### config.mk
export PLATFORM = asap7
export DESIGN_NAME = alu_pipe
export DESIGN_NICKNAME = d
export VERILOG_FILES = /design/src/rtl/alu_pkg.sv /design/src/rtl/alu_core.sv /design/src/rtl/alu_pipe.sv
export SDC_FILE = /design/constraint.sdc
export NUM_CORES = 1
export LEC_CHECK = 0
export BUFFER_PORTS_ARGS = -buffer_cell BUFx3_ASAP7_75t_R
export CAP_MARGIN = 30
export CELL_PAD_IN_SITES_DETAIL_PLACEMENT = 0
export CELL_PAD_IN_SITES_GLOBAL_PLACEMENT = 1
export CORE_MARGIN = 1
export CORE_UTILIZATION = 44
export CORNER = BC
export DETAILED_ROUTE_END_ITERATION = 8
export GPL_TIMING_DRIVEN = 0
export PLACE_DENSITY = 0.84
export SLEW_MARGIN = 20
export SYNTH_ARGS = -nofsm -noshare
export SYNTH_HDL_FRONTEND = slang
export SYNTH_SLANG_ARGS = --single-unit
export TNS_END_PERCENT = 1
### constraint.sdc
# times in ps, capacitances in fF
create_clock -name clk -period 510 [get_ports clk]
set_input_delay 102 -clock clk [delete_from_list [all_inputs] [get_ports clk]]
set_output_delay 102 -clock clk [all_outputs]
set_load 5 [all_outputs]
### src/rtl/alu_pkg.sv
// rtl/alu_pkg.sv - opcode encodings, flag bit positions and per-opcode flag write mask
package alu_pkg;

  typedef logic [3:0] opcode_t;

  localparam opcode_t OP_ADD    = 4'd0;
  localparam opcode_t OP_SUB    = 4'd1;
  localparam opcode_t OP_XOR    = 4'd2;
  localparam opcode_t OP_RED    = 4'd3;
  localparam opcode_t OP_SLL    = 4'd4;
  localparam opcode_t OP_SRA    = 4'd5;
  localparam opcode_t OP_ROR    = 4'd6;
  localparam opcode_t OP_PADDSB = 4'd7;
  localparam opcode_t OP_LW     = 4'd8;
  localparam opcode_t OP_SW     = 4'd9;
  localparam opcode_t OP_LLB    = 4'd10;
  localparam opcode_t OP_LHB    = 4'd11;
  localparam opcode_t OP_PCS    = 4'd14;

  localparam int FLAG_N = 2;
  localparam int FLAG_V = 1;
  localparam int FLAG_Z = 0;

  // Which of {N,V,Z} an opcode is allowed to overwrite when it commits.
  function automatic logic [2:0] flag_mask(input opcode_t op);
    logic [2:0] m;
    m = '0;
    case (op)
      OP_ADD, OP_SUB: begin
        m[FLAG_N] = 1'b1;
        m[FLAG_V] = 1'b1;
        m[FLAG_Z] = 1'b1;
      end
      OP_XOR, OP_RED, OP_SLL, OP_SRA, OP_ROR: m[FLAG_Z] = 1'b1;
      default: m = '0;
    endcase
    return m;
  endfunction

endpackage

### src/rtl/alu_core.sv
// rtl/alu_core.sv - combinational ALU datapath: result, signed overflow and flag write mask
module alu_core
  import alu_pkg::*;
#(
  parameter int WIDTH = 16,
  parameter int IMMW  = WIDTH / 2
) (
  input  opcode_t          opcode,
  input  logic [WIDTH-1:0] a,
  input  logic [WIDTH-1:0] b,
  input  logic [IMMW-1:0]  imm,
  input  logic [WIDTH-1:0] pc,
  output logic [WIDTH-1:0] result,
  output logic             v,
  output logic [2:0]       mask
);

  localparam int SHW    = $clog2(WIDTH);
  localparam int LANES8 = WIDTH / 8;
  localparam int LANES4 = WIDTH / 4;

  logic [SHW-1:0]   sh;
  logic [WIDTH-1:0] sum;
  logic [WIDTH-1:0] diff;
  logic [WIDTH-1:0] red;
  logic [WIDTH-1:0] psat;
  logic [WIDTH-1:0] ror_r;
  logic [WIDTH-1:0] ls_addr;
  logic [4:0]       lane_sum;

  assign sh = imm[SHW-1:0];

  always_comb begin
    sum     = a + b;
    diff    = a - b;
    ror_r   = (a >> sh) | (a << (WIDTH - int'(sh)));
    ls_addr = {b[WIDTH-1:1], 1'b0} + (WIDTH'($signed(imm[3:0])) << 1);

    red = '0;
    for (int i = 0; i < LANES8; i++) begin
      red = red + WIDTH'($signed(a[8*i +: 8])) + WIDTH'($signed(b[8*i +: 8]));
    end

    // 5-bit lane sum: bits 4 and 3 disagree exactly when the nibble overflowed.
    psat     = '0;
    lane_sum = '0;
    for (int i = 0; i < LANES4; i++) begin
      lane_sum = {a[4*i+3], a[4*i +: 4]} + {b[4*i+3], b[4*i +: 4]};
      if (lane_sum[4] != lane_sum[3]) psat[4*i +: 4] = lane_sum[4] ? 4'h8 : 4'h7;
      else                            psat[4*i +: 4] = lane_sum[3:0];
    end
  end

  always_comb begin
    result = '0;
    v      = 1'b0;
    case (opcode)
      OP_ADD: begin
        result = sum;
        v      = (a[WIDTH-1] == b[WIDTH-1]) && (sum[WIDTH-1] != a[WIDTH-1]);
      end
      OP_SUB: begin
        result = diff;
        v      = (a[WIDTH-1] != b[WIDTH-1]) && (diff[WIDTH-1] != a[WIDTH-1]);
      end
      OP_XOR:        result = a ^ b;
      OP_RED:        result = red;
      OP_SLL:        result = a << sh;
      OP_SRA:        result = WIDTH'($signed(a) >>> sh);
      OP_ROR:        result = ror_r;
      OP_PADDSB:     result = psat;
      OP_LW, OP_SW:  result = ls_addr;
      OP_LLB:        result = {a[WIDTH-1:IMMW], imm};
      OP_LHB:        result = {imm, a[IMMW-1:0]};
      OP_PCS:        result = pc + WIDTH'(2);
      default:       result = '0;
    endcase
  end

  assign mask = flag_mask(opcode);

endmodule

### src/rtl/alu_pipe.sv
// rtl/alu_pipe.sv - two-stage valid/ready ALU pipeline with committed N/V/Z flag register
module alu_pipe
  import alu_pkg::*;
#(
  parameter int WIDTH = 16,
  parameter int IMMW  = WIDTH / 2
) (
  input  logic             clk,
  input  logic             rst,
  input  logic             in_valid,
  output logic             in_ready,
  input  logic [3:0]       opcode,
  input  logic [WIDTH-1:0] a,
  input  logic [WIDTH-1:0] b,
  input  logic [IMMW-1:0]  imm,
  input  logic [WIDTH-1:0] pc,
  output logic             out_valid,
  input  logic             out_ready,
  output logic [WIDTH-1:0] result,
  output logic [3:0]       out_opcode,
  output logic [2:0]       flags
);

  logic             s1_valid;
  opcode_t          s1_opcode;
  logic [WIDTH-1:0] s1_a;
  logic [WIDTH-1:0] s1_b;
  logic [IMMW-1:0]  s1_imm;
  logic [WIDTH-1:0] s1_pc;

  logic             s1_load;
  logic             s2_load;
  logic [WIDTH-1:0] core_result;
  logic             core_v;
  logic [2:0]       core_mask;
  logic [2:0]       nvz_new;

  // No skid buffer: S1 frees up only in the cycle S2 takes its contents.
  assign s2_load  = s1_valid && (!out_valid || out_ready);
  assign in_ready = !s1_valid || s2_load;
  assign s1_load  = in_valid && in_ready;

  always_ff @(posedge clk) begin
    if (rst) begin
      s1_valid  <= 1'b0;
      s1_opcode <= '0;
      s1_a      <= '0;
      s1_b      <= '0;
      s1_imm    <= '0;
      s1_pc     <= '0;
    end else if (s1_load) begin
      s1_valid  <= 1'b1;
      s1_opcode <= opcode;
      s1_a      <= a;
      s1_b      <= b;
      s1_imm    <= imm;
      s1_pc     <= pc;
    end else if (s2_load) begin
      s1_valid  <= 1'b0;
    end
  end

  alu_core #(
    .WIDTH (WIDTH),
    .IMMW  (IMMW)
  ) u_core (
    .opcode (s1_opcode),
    .a      (s1_a),
    .b      (s1_b),
    .imm    (s1_imm),
    .pc     (s1_pc),
    .result (core_result),
    .v      (core_v),
    .mask   (core_mask)
  );

  always_comb begin
    nvz_new         = '0;
    nvz_new[FLAG_N] = core_result[WIDTH-1];
    nvz_new[FLAG_V] = core_v;
    nvz_new[FLAG_Z] = (core_result == '0);
  end

  // Flags commit on the same edge the producing result enters S2.
  always_ff @(posedge clk) begin
    if (rst) begin
      out_valid  <= 1'b0;
      result     <= '0;
      out_opcode <= '0;
      flags      <= '0;
    end else if (s2_load) begin
      out_valid  <= 1'b1;
      result     <= core_result;
      out_opcode <= s1_opcode;
      flags      <= (flags & ~core_mask) | (nvz_new & core_mask);
    end else if (out_ready) begin
      out_valid  <= 1'b0;
    end
  end

endmodule

==> results.json, run 1 <==
{
  "status": "finished clean",
  "cp_data_required_time_ps": 553,
  "area_delta_synth_final_pct": 9.76,
  "cts_tree": "built",
  "ant_nets": 0,
  "vias_per_cell": 9.17,
  "grt_pass1_wl_mm": 7.87,
  "numClockSinks": 85,
  "fin_nets": 1579,
  "synth.largest_area_cell": "DFFHQNx1",
  "crit_path_max_incr_delay_ps": 37,
  "postCtsHoldBufs": 0,
  "dieHeight_microns": 21.1,
  "synth_cell_types": 44,
  "final_util": 0.490,
  "final.setup_skew_ps": 4.79,
  "slew_headroom": 0.662,
  "yosys.area.top_type_share": 0.154,
  "final_common_cell": "OA211x2",
  "async_flop_share": 0,
  "cts_buffers": 9,
  "firstDrtPassIters": 7,
  "end_kind": "register",
  "final-hold-violation-count": 0,
  "clk_pin_slew_ps": 21,
  "yosysWarningCount": 1,
  "period_minus_slack_ps": 503,
  "htree_levels": 3,
  "n_antenna_cell": 0,
  "fmax_mhz": 1990,
  "die_w_microns": 21.1,
  "rr_startpoint": "s1_imm[1]",
  "grt_pass1_vias": 12600,
  "min_from": "flags[0]",
  "root_buffer": "BUFx4",
  "routed_wl_mm": 5.52,
  "synth_area_leaders": "DFFHQNx1 (15%), OA211x2 (11%), AO21x1 (7.0%), NAND2x1 (6.0%), XNOR2x2 (5.8%)",
  "holdCritPathClass": "reg2reg",
  "rows": 70,
  "worstPathMaxFanout": 10,
  "synth_ff_type": "DFFHQNx1",
  "num_vias": 15000,
  "power.density_mw_per_mm2": 6790,
  "route.detailed.drc": 0,
  "maxCapViolCount": 0,
  "cts.path.max_buffers": 2,
  "clk_latency_ps": 54,
  "dieArea_sq_um": 446,
  "startpoint_type": "register",
  "hpwl_mm": 4.45,
  "drt-initial-drc-count": 557,
  "worstSetupPathType": "reg2reg",
  "layout_worst_path_cycle_share": 0.985,
  "layout_common_cells": "OA211x2 (146), AO21x1 (129), BUFx3 (123)",
  "grt_max_degree": 20,
  "layout-drive-gt1-share": 0.482,
  "ys_seq_elements": 85,
  "drv_slew": 0,
  "arrival_ps": 545,
  "rr_worst_depth": 19,
  "overflow": 0,
  "synthCells": 1376,
  "io_buffers": 88,
  "path_cells": "BUFx3 -> INVx1 -> BUFx3 -> BUFx3 -> FAx1 -> MAJx2 -> MAJx2 -> FAx1 -> XNOR2x2 -> XNOR2x2 -> AND2x2 -> OR3x1 -> OR4x1 -> AO221x1 -> AO221x1 -> OR4x1 -> OR5x1 -> OR5x1 -> OAI21x1",
  "num_io_pins": 89,
  "track_usage": 0.144,
  "fin_hold_ws_ps": 45.3,
  "setup_viol": 0,
  "p_leak_nw": 122,
  "rsz0062_at_grt": "true",
  "post_drt_wl_per_cell_microns": 3.38,
  "place_congestion": 0.734,
  "synth_area_sq_um": 161,
  "cpMostUsedCell": "BUFx3",
  "syn-num-nets": 1466,
  "tightest_slew_ps": 108,
  "start_util": 0.446,
  "vdd_drop_max_uv": 3050,
  "crit_start": "s1_imm[1]",
  "total_power_mw": 1.20,
  "synth.avg_cell_area_sq_um": 0.117,
  "cpMaxStageDelayCell": "DFFHQNx1",
  "core-area_sq_um": 360,
  "holdPathStages": 2,
  "synth.yosys.seq_area_share": 0.154
}
==> report_power, final <==
group	internal [mW]	switching (mW)
Combinational	0.344	0.359
Sequential	0.271	0.0206
Clock	0.101	0.102
Total	0.716	0.481
==> worst max-delay path: cells and delay by family, from the launching register on <==
family | cells | cell delay [ps]
compound gates | 3 | 58
buf+inv | 4 | 77
flops | 1 | 37
fa+ha+maj | 4 | 111
simple gates | 6 | 148
xor+xnor | 2 | 53
==> Yosys cell counts, types with 40 or more instances <==
cell,count
OA21x2,60
OA211x2,146
OR3x1,53
XNOR2x2,58
OR2x2,47
AND2x2,66
INVx1,91
AO21x1,129
BUFx2,110
NAND2x1,111
AO221x1,40
DFFHQNx1,85
==> layer usage <==
metal | GRT usage | wire length [microns]
M6 | 0 | 4
M3 | 0.278 | 2530
M7 | 0 | 0
M2 | 0.329 | 1870
M4 | 0.0596 | 908
M5 | 0.0366 | 201
==> path summary, 6_finish.rpt <==
path | end | slack (ps)
setup / recovery | flags[0] | 7
hold / removal | flags[0] | 45
setup reg to reg | flags[0] | 7
hold reg to reg | flags[0] | 45
==> state kept, by name (all words and copies together) (netlist names) <==
name,flops
flags,3
out_opcode,4
out_valid,1
result,16
s1_a,16
s1_b,16
s1_imm,8
s1_opcode,4
s1_pc,16
s1_valid,1
==> what timing repair did <==
item / in CTS / in global routing
setup buffers: 12 / 6
pin swaps: 12 / 16
setup endpoints to repair: 2 / 1
gates resized for setup: 4 / 3
==> area by class of cell <==
type	instances	area, sq um
clock inverter	4	0.612
sequential	85	24.8
inverter	95	4.34
multi-input combinational	1064	122
fill	1932	184
tap	140	4.08
timing repair buffer	106	9.27
clock buffer	11	1.79
buffer	128	9.87
==> through the flow <==
step	setup WS, ps	std cells	TNS, ps	instance area [sq um]
final	7.43	1633	0	176
after global routing	-2.16	1633	-2.16	176
after CTS	-9.49	1630	-9.49	176
after detailed placement	-54.4	1604	-55.4	173
after global placement	-50.0	1604	-50.0	173
after floorplan	0.739	1376	0	161
==> kinds of logic after synthesis <==
family	count (synthesis)	share of synthesized area
adders and majority gates	39	0.0436
and+or+nand+nor	424	0.240
AOI/OAI and AO/OA	515	0.387
DFF	85	0.154
buffers and inverters	227	0.0891
xor gates and xnor gates	86	0.0860
Power figures use the tool's default switching activity.
==> inputs of run 2 (changes only) <==
- BUFFER_PORTS_ARGS: -buffer_cell BUFx3_ASAP7_75t_R -> default
- CORE_ASPECT_RATIO: default -> 0.7
- CORE_UTILIZATION: 44 -> 46
- DONT_BUFFER_PORTS: default -> 1
==> run 2 against run 1 <==
Critical path depth shrank 6. Power grew 1.6%. Register-to-register slack is essentially flat. Die area shrank 3.7%. Combinational power shrank 3%. Clock skew shrank 2.1 ps. Global-route usage grew 1.1 points. Routed wire length grew 1.9%. Largest cell class unchanged.
==> results.json, run 2 (same netlist as run 1, synthesis figures left out) <==
{
  "holdCritPathClass": "reg2reg",
  "end_kind": "register",
  "area_delta_synth_final_pct": 4.88,
  "routed_wl_mm": 5.62,
  "dieHeight_microns": 17.6,
  "clockPowerShare": 0.195,
  "p_int_mw": 0.738,
  "fmax_mhz": 2000,
  "crit_buf_inv": 1,
  "layout_common_cells": "OA211x2 (146), AO21x1 (129), NAND2x1 (111)",
  "clk_pin_slew_ps": 14,
  "path_cells": "FAx1 -> INVx1 -> FAx1 -> FAx1 -> FAx1 -> AO221x1 -> OR4x1 -> AO211x2 -> OR5x1 -> OR4x1 -> OR5x1 -> OR5x1 -> OAI21x1",
  "track_usage": 0.155,
  "route.detailed.drc": 0,
  "cts.path.max_buffers": 2,
  "start_util": 0.468,
  "ff_latch_area_sq_um": 24.8,
  "power_switching_mw": 0.478,
  "fin_area_sq_um": 169,
  "power.density_mw_per_mm2": 7210,
  "worstSetupPathType": "reg2reg",
  "dr_wl_m3_mm": 2.19,
  "numClockSinks": 85,
  "layout-drive-gt1-share": 0.449,
  "root_buffer": "BUFx8",
  "grt_max_degree": 20,
  "cpMostUsedCell": "FAx1",
  "status": "finished clean",
  "num-fill-cells": 1783,
  "period_minus_slack_ps": 501,
  "setup_ws_ps": 8.78,
  "rows": 57,
  "io_buffers": 0,
  "place_area_sq_um": 164,
  "cts_tree": "built",
  "vdd_drop_max_uv": 2430,
  "grt_pass1_wl_mm": 7.84,
  "total_power_mw": 1.22,
  "layout_worst_path_cycle_share": 0.983,
  "core-area_sq_um": 343,
  "drv_slew": 0,
  "final.setup_skew_ps": 2.67,
  "firstDrtPassIters": 4,
  "multi_input_area_sq_um": 122,
  "rsz0062_at_grt": "false",
  "switching_share": 0.393,
  "vias_per_cell": 9.85,
  "m4_wirelength_mm": 1.29,
  "drt-m2-wl_mm": 1.94,
  "ant_nets": 0,
  "slew_headroom": 0.673,
  "pre_cts_ws_ps": -45.7,
  "grt_pass1_vias": 12200,
  "dieArea_sq_um": 429,
  "final_common_cell": "OA211x2",
  "drt-initial-drc-count": 537,
  "startpoint_type": "register",
  "combPwrFrac": 0.564,
  "p_leak_nw": 116,
  "hpwl_mm": 4.55,
  "final-hold-violation-count": 0,
  "fin_nets": 1492,
  "setup_viol": 0,
  "tightest_slew_ps": 105,
  "pwr-share-seq": 0.242,
  "maxCapViolCount": 0,
  "crit_path_max_incr_delay_ps": 63,
  "post_drt_wl_per_cell_microns": 3.70,
  "num_io_pins": 89,
  "overflow": 0,
  "postCtsHoldBufs": 0,
  "cp_data_required_time_ps": 545,
  "final_util": 0.491,
  "cpMaxStageDelayCell": "FAx1",
  "n_antenna_cell": 0,
  "place_congestion": 0.729,
  "num_vias": 15000,
  "arrival_ps": 536,
  "worstPathMaxFanout": 5,
  "die_w_microns": 24.3,
  "htree_levels": 3,
  "cts_buffers": 9,
  "clk_latency_ps": 44,
  "path_delay_family": "adder cells"
}
## run 2: changes by cell type in the layout (fill, tap and decap cells not counted), sizes merged
cell / before / now
BUF: 245 / 159
INV: 98 / 97
## run 2: metrics by stage
stage / setup TNS, ps / std cells / hold WS (ps)
finish: 0 / 1520 / 46.3
global route: 0 / 1520 / 48.1
CTS: -6.87 / 1519 / 46.0
detailed placement: -47.4 / 1490 / 45.8
global placement: -43.0 / 1490 / 46.0
floorplan: 0 / 1376 / 41.7
## run 2: timing repair
action,in CTS,in global routing
setup buffers,15,6
cloned,0,0
pin swaps,17,17
resized for setup,4,1
endpoints found under the setup margin,2,2
## run 2: worst min-delay path: stages (launching register included)
cell and delay [ps]:
DFFHQNx1 40, OR3x1 13, OAI21x1 5
## run 2: path summary, 6_finish.rpt
kind	start	to	slack [ps]	depth (start not counted)
max	s1_b[2]	flags[0]	9	13
min	flags[0]	flags[0]	46	2
max reg2reg	s1_b[2]	flags[0]	9	13
min reg2reg	flags[0]	flags[0]	46	2
## run 2: per-layer routing
metal  up-vias  track usage  part of all wire
M7           -            0                 0
M6           0      0.00666             0.010
M5          36       0.0238             0.025
M4         165        0.106              0.23
M3        1781        0.252              0.39
M2        7956        0.380              0.35
M1        5036            -                 -
## run 2: power by group through the flow
stage	combinational, mW	sequential, mW	clock (mW)
finish	0.685	0.294	0.237
floorplan	0.570	0.297	0
global route	0.699	0.294	0.246
global placement	0.656	0.301	0
CTS	0.669	0.294	0.238
detailed placement	0.658	0.301	0
## run 2: cell type report
| type | count | area share |
|---|---|---|
| repair buffers | 21 | 0.0109 |
| clock inverters | 3 | 0.00277 |
| flip-flops and latches | 85 | 0.147 |
| multi-input cells | 1064 | 0.721 |
| inverters | 95 | 0.0257 |
| clock buffers | 12 | 0.0150 |
| plain buffers | 126 | 0.0573 |
| well taps | 114 | 0.0197 |
==> inputs of run 3 (changes only) <==
- CAP_MARGIN: 30 -> 20
- PLACE_DENSITY: 0.84 -> default
- PLACE_DENSITY_LB_ADDON: default -> 0.1
==> run 3 against run 2 <==
Final cell count rose by 0.46%. Combinational power rose by 1%. First-iteration DRC count rose by 10%. Maximum frequency rose by 0.20%. Hold slack got worse by 0.49 ps. Final area rose by 0.40%. Die area did not move. Routed wire length rose by 6.5%. Register-to-register slack barely moved. Clock power barely moved. Critical path type unchanged.
==> results.json, run 3 (same netlist as run 1, synthesis figures left out) <==
{
  "status": "finished clean",
  "htree_levels": 3,
  "grt_pass1_wl_mm": 8.22,
  "routed_wl_mm": 5.99,
  "dieArea_sq_um": 429,
  "hpwl_mm": 4.83,
  "ant_nets": 0,
  "clk_latency_ps": 46,
  "place_area_sq_um": 164,
  "setup_ws_ps": 9.79,
  "die_w_microns": 24.3,
  "end_kind": "register",
  "p_leak_nw": 117,
  "core-area_sq_um": 343,
  "num_vias": 14800,
  "path_cells": "BUFx6f -> INVx6 -> FAx1 -> OR2x2 -> FAx1 -> XOR2x2 -> XNOR2x2 -> FAx1 -> BUFx3 -> AOI221x1 -> OR4x1 -> AO32x1 -> OA31x2 -> XNOR2x2 -> AO221x1 -> OR5x1 -> OR5x1 -> OAI21x1",
  "num_io_pins": 89,
  "startpoint_type": "register",
  "dieHeight_microns": 17.6,
  "setup_viol": 0,
  "fin_area_sq_um": 169,
  "vdd_drop_max_uv": 2460,
  "holdCritPathClass": "reg2reg",
  "cts_tree": "built",
  "final_common_cell": "OA211x2",
  "place_congestion": 0.713,
  "cpMaxStageDelayCell": "FAx1",
  "fmax_mhz": 2000,
  "arrival_ps": 537,
  "start_util": 0.468,
  "vias_per_cell": 9.71,
  "dp_cells": 1490,
  "cpMostUsedCell": "FAx1",
  "crit_path_max_incr_delay_ps": 50,
  "cts.path.max_buffers": 2,
  "fin_nets": 1498,
  "postCtsHoldBufs": 0,
  "final_util": 0.493,
  "drv_slew": 0,
  "final-hold-violation-count": 0,
  "final.setup_skew_ps": 3.94,
  "area_delta_synth_final_pct": 5.30,
  "cp_data_required_time_ps": 546,
  "io_buffers": 0,
  "root_buffer": "BUFx8",
  "track_usage": 0.165,
  "numClockSinks": 85,
  "post_drt_wl_per_cell_microns": 3.92,
  "worstPathMaxFanout": 5,
  "clk_pin_slew_ps": 15,
  "tns_ps": 0,
  "firstDrtPassIters": 4,
  "period_minus_slack_ps": 500,
  "layout-drive-gt1-share": 0.452,
  "maxCapViolCount": 0,
  "layout_common_cells": "OA211x2 (146), AO21x1 (129), NAND2x1 (111)",
  "cts_buffers": 9,
  "route.detailed.drc": 0,
  "layout_worst_path_cycle_share": 0.981,
  "tightest_slew_ps": 94.0,
  "power.density_mw_per_mm2": 7240,
  "drt-initial-drc-count": 592,
  "n_antenna_cell": 0,
  "grt_pass1_vias": 12000,
  "pre_cts_ws_ps": -50.0,
  "overflow": 0,
  "rows": 57,
  "grt_max_degree": 29,
  "slew_headroom": 0.706,
  "final_cells": 1527,
  "worstSetupPathType": "reg2reg"
}
==> run 3: cell count changes in the layout (fill, tap and decap cells not counted), sizes merged <==
cell	before	now
BUF	159	164
INV	97	99
==> run 3: area by class of cell <==
class / count / area (sq um)
flip-flops and latches: 85 / 24.8
clock buffers: 11 / 2.25
inverters: 95 / 4.37
multi-input cells: 1064 / 122
fillers: 1905 / 174
plain buffers: 129 / 10.0
clock inverters: 5 / 0.758
repair buffers: 24 / 2.10
well taps: 114 / 3.32
==> run 3: per-layer routing <==
| metal | up-vias | routed length (microns) | GRT usage |
|---|---|---|---|
| M7 | - | 0 | 0 |
| M1 | 5048 | - | - |
| M3 | 1485 | 2440 | 0.280 |
| M4 | 119 | 1170 | 0.108 |
| M5 | 12 | 129 | 0.0233 |
| M6 | 0 | 18 | 0.00188 |
| M2 | 8159 | 2230 | 0.399 |
==> run 3: final timing paths <==
path / endpoint / slack, ps / startpoint / cells after the start
worst max-delay path: flags[0] / 10 / s1_a[9] / 18
worst min-delay path: flags[0] / 46 / flags[0] / 2
worst max register to register: flags[0] / 10 / s1_a[9] / 18
worst min register to register: flags[0] / 46 / flags[0] / 2
==> run 3: what timing repair did <==
item                                    in CTS  in global routing
endpoints found under the setup margin       2                  1
pin swaps                                   11                 15
setup buffers                               13                 11
cloned                                       0                  0
resized for setup                            0                  8
==> run 3: worst max-delay path: cells and delay by family, from the launching register on <==
kind | cells | cell delay (ps)
adder cells (fa/ha/maj) | 3 | 97
AO/OA/AOI/OAI | 5 | 94
AND/OR/NAND/NOR | 4 | 128
flip-flops | 1 | 40
buffers and inverters | 3 | 45
XOR/XNOR | 3 | 80
==> run 3: power breakdown <==
part	internal [mW]	switching [mW]
sequential	0.272	0.0206
clock	0.128	0.111
combinational	0.330	0.365
total	0.730	0.496
==> run 3: metrics by stage <==
stage | hold WS [ps] | power [mW]
final | 45.8 | 1.23
after global routing | 46.0 | 1.25
after CTS | 45.2 | 1.21
after detailed placement | 45.6 | 0.965
after global placement | 45.4 | 0.965
after floorplan | 41.7 | 0.867
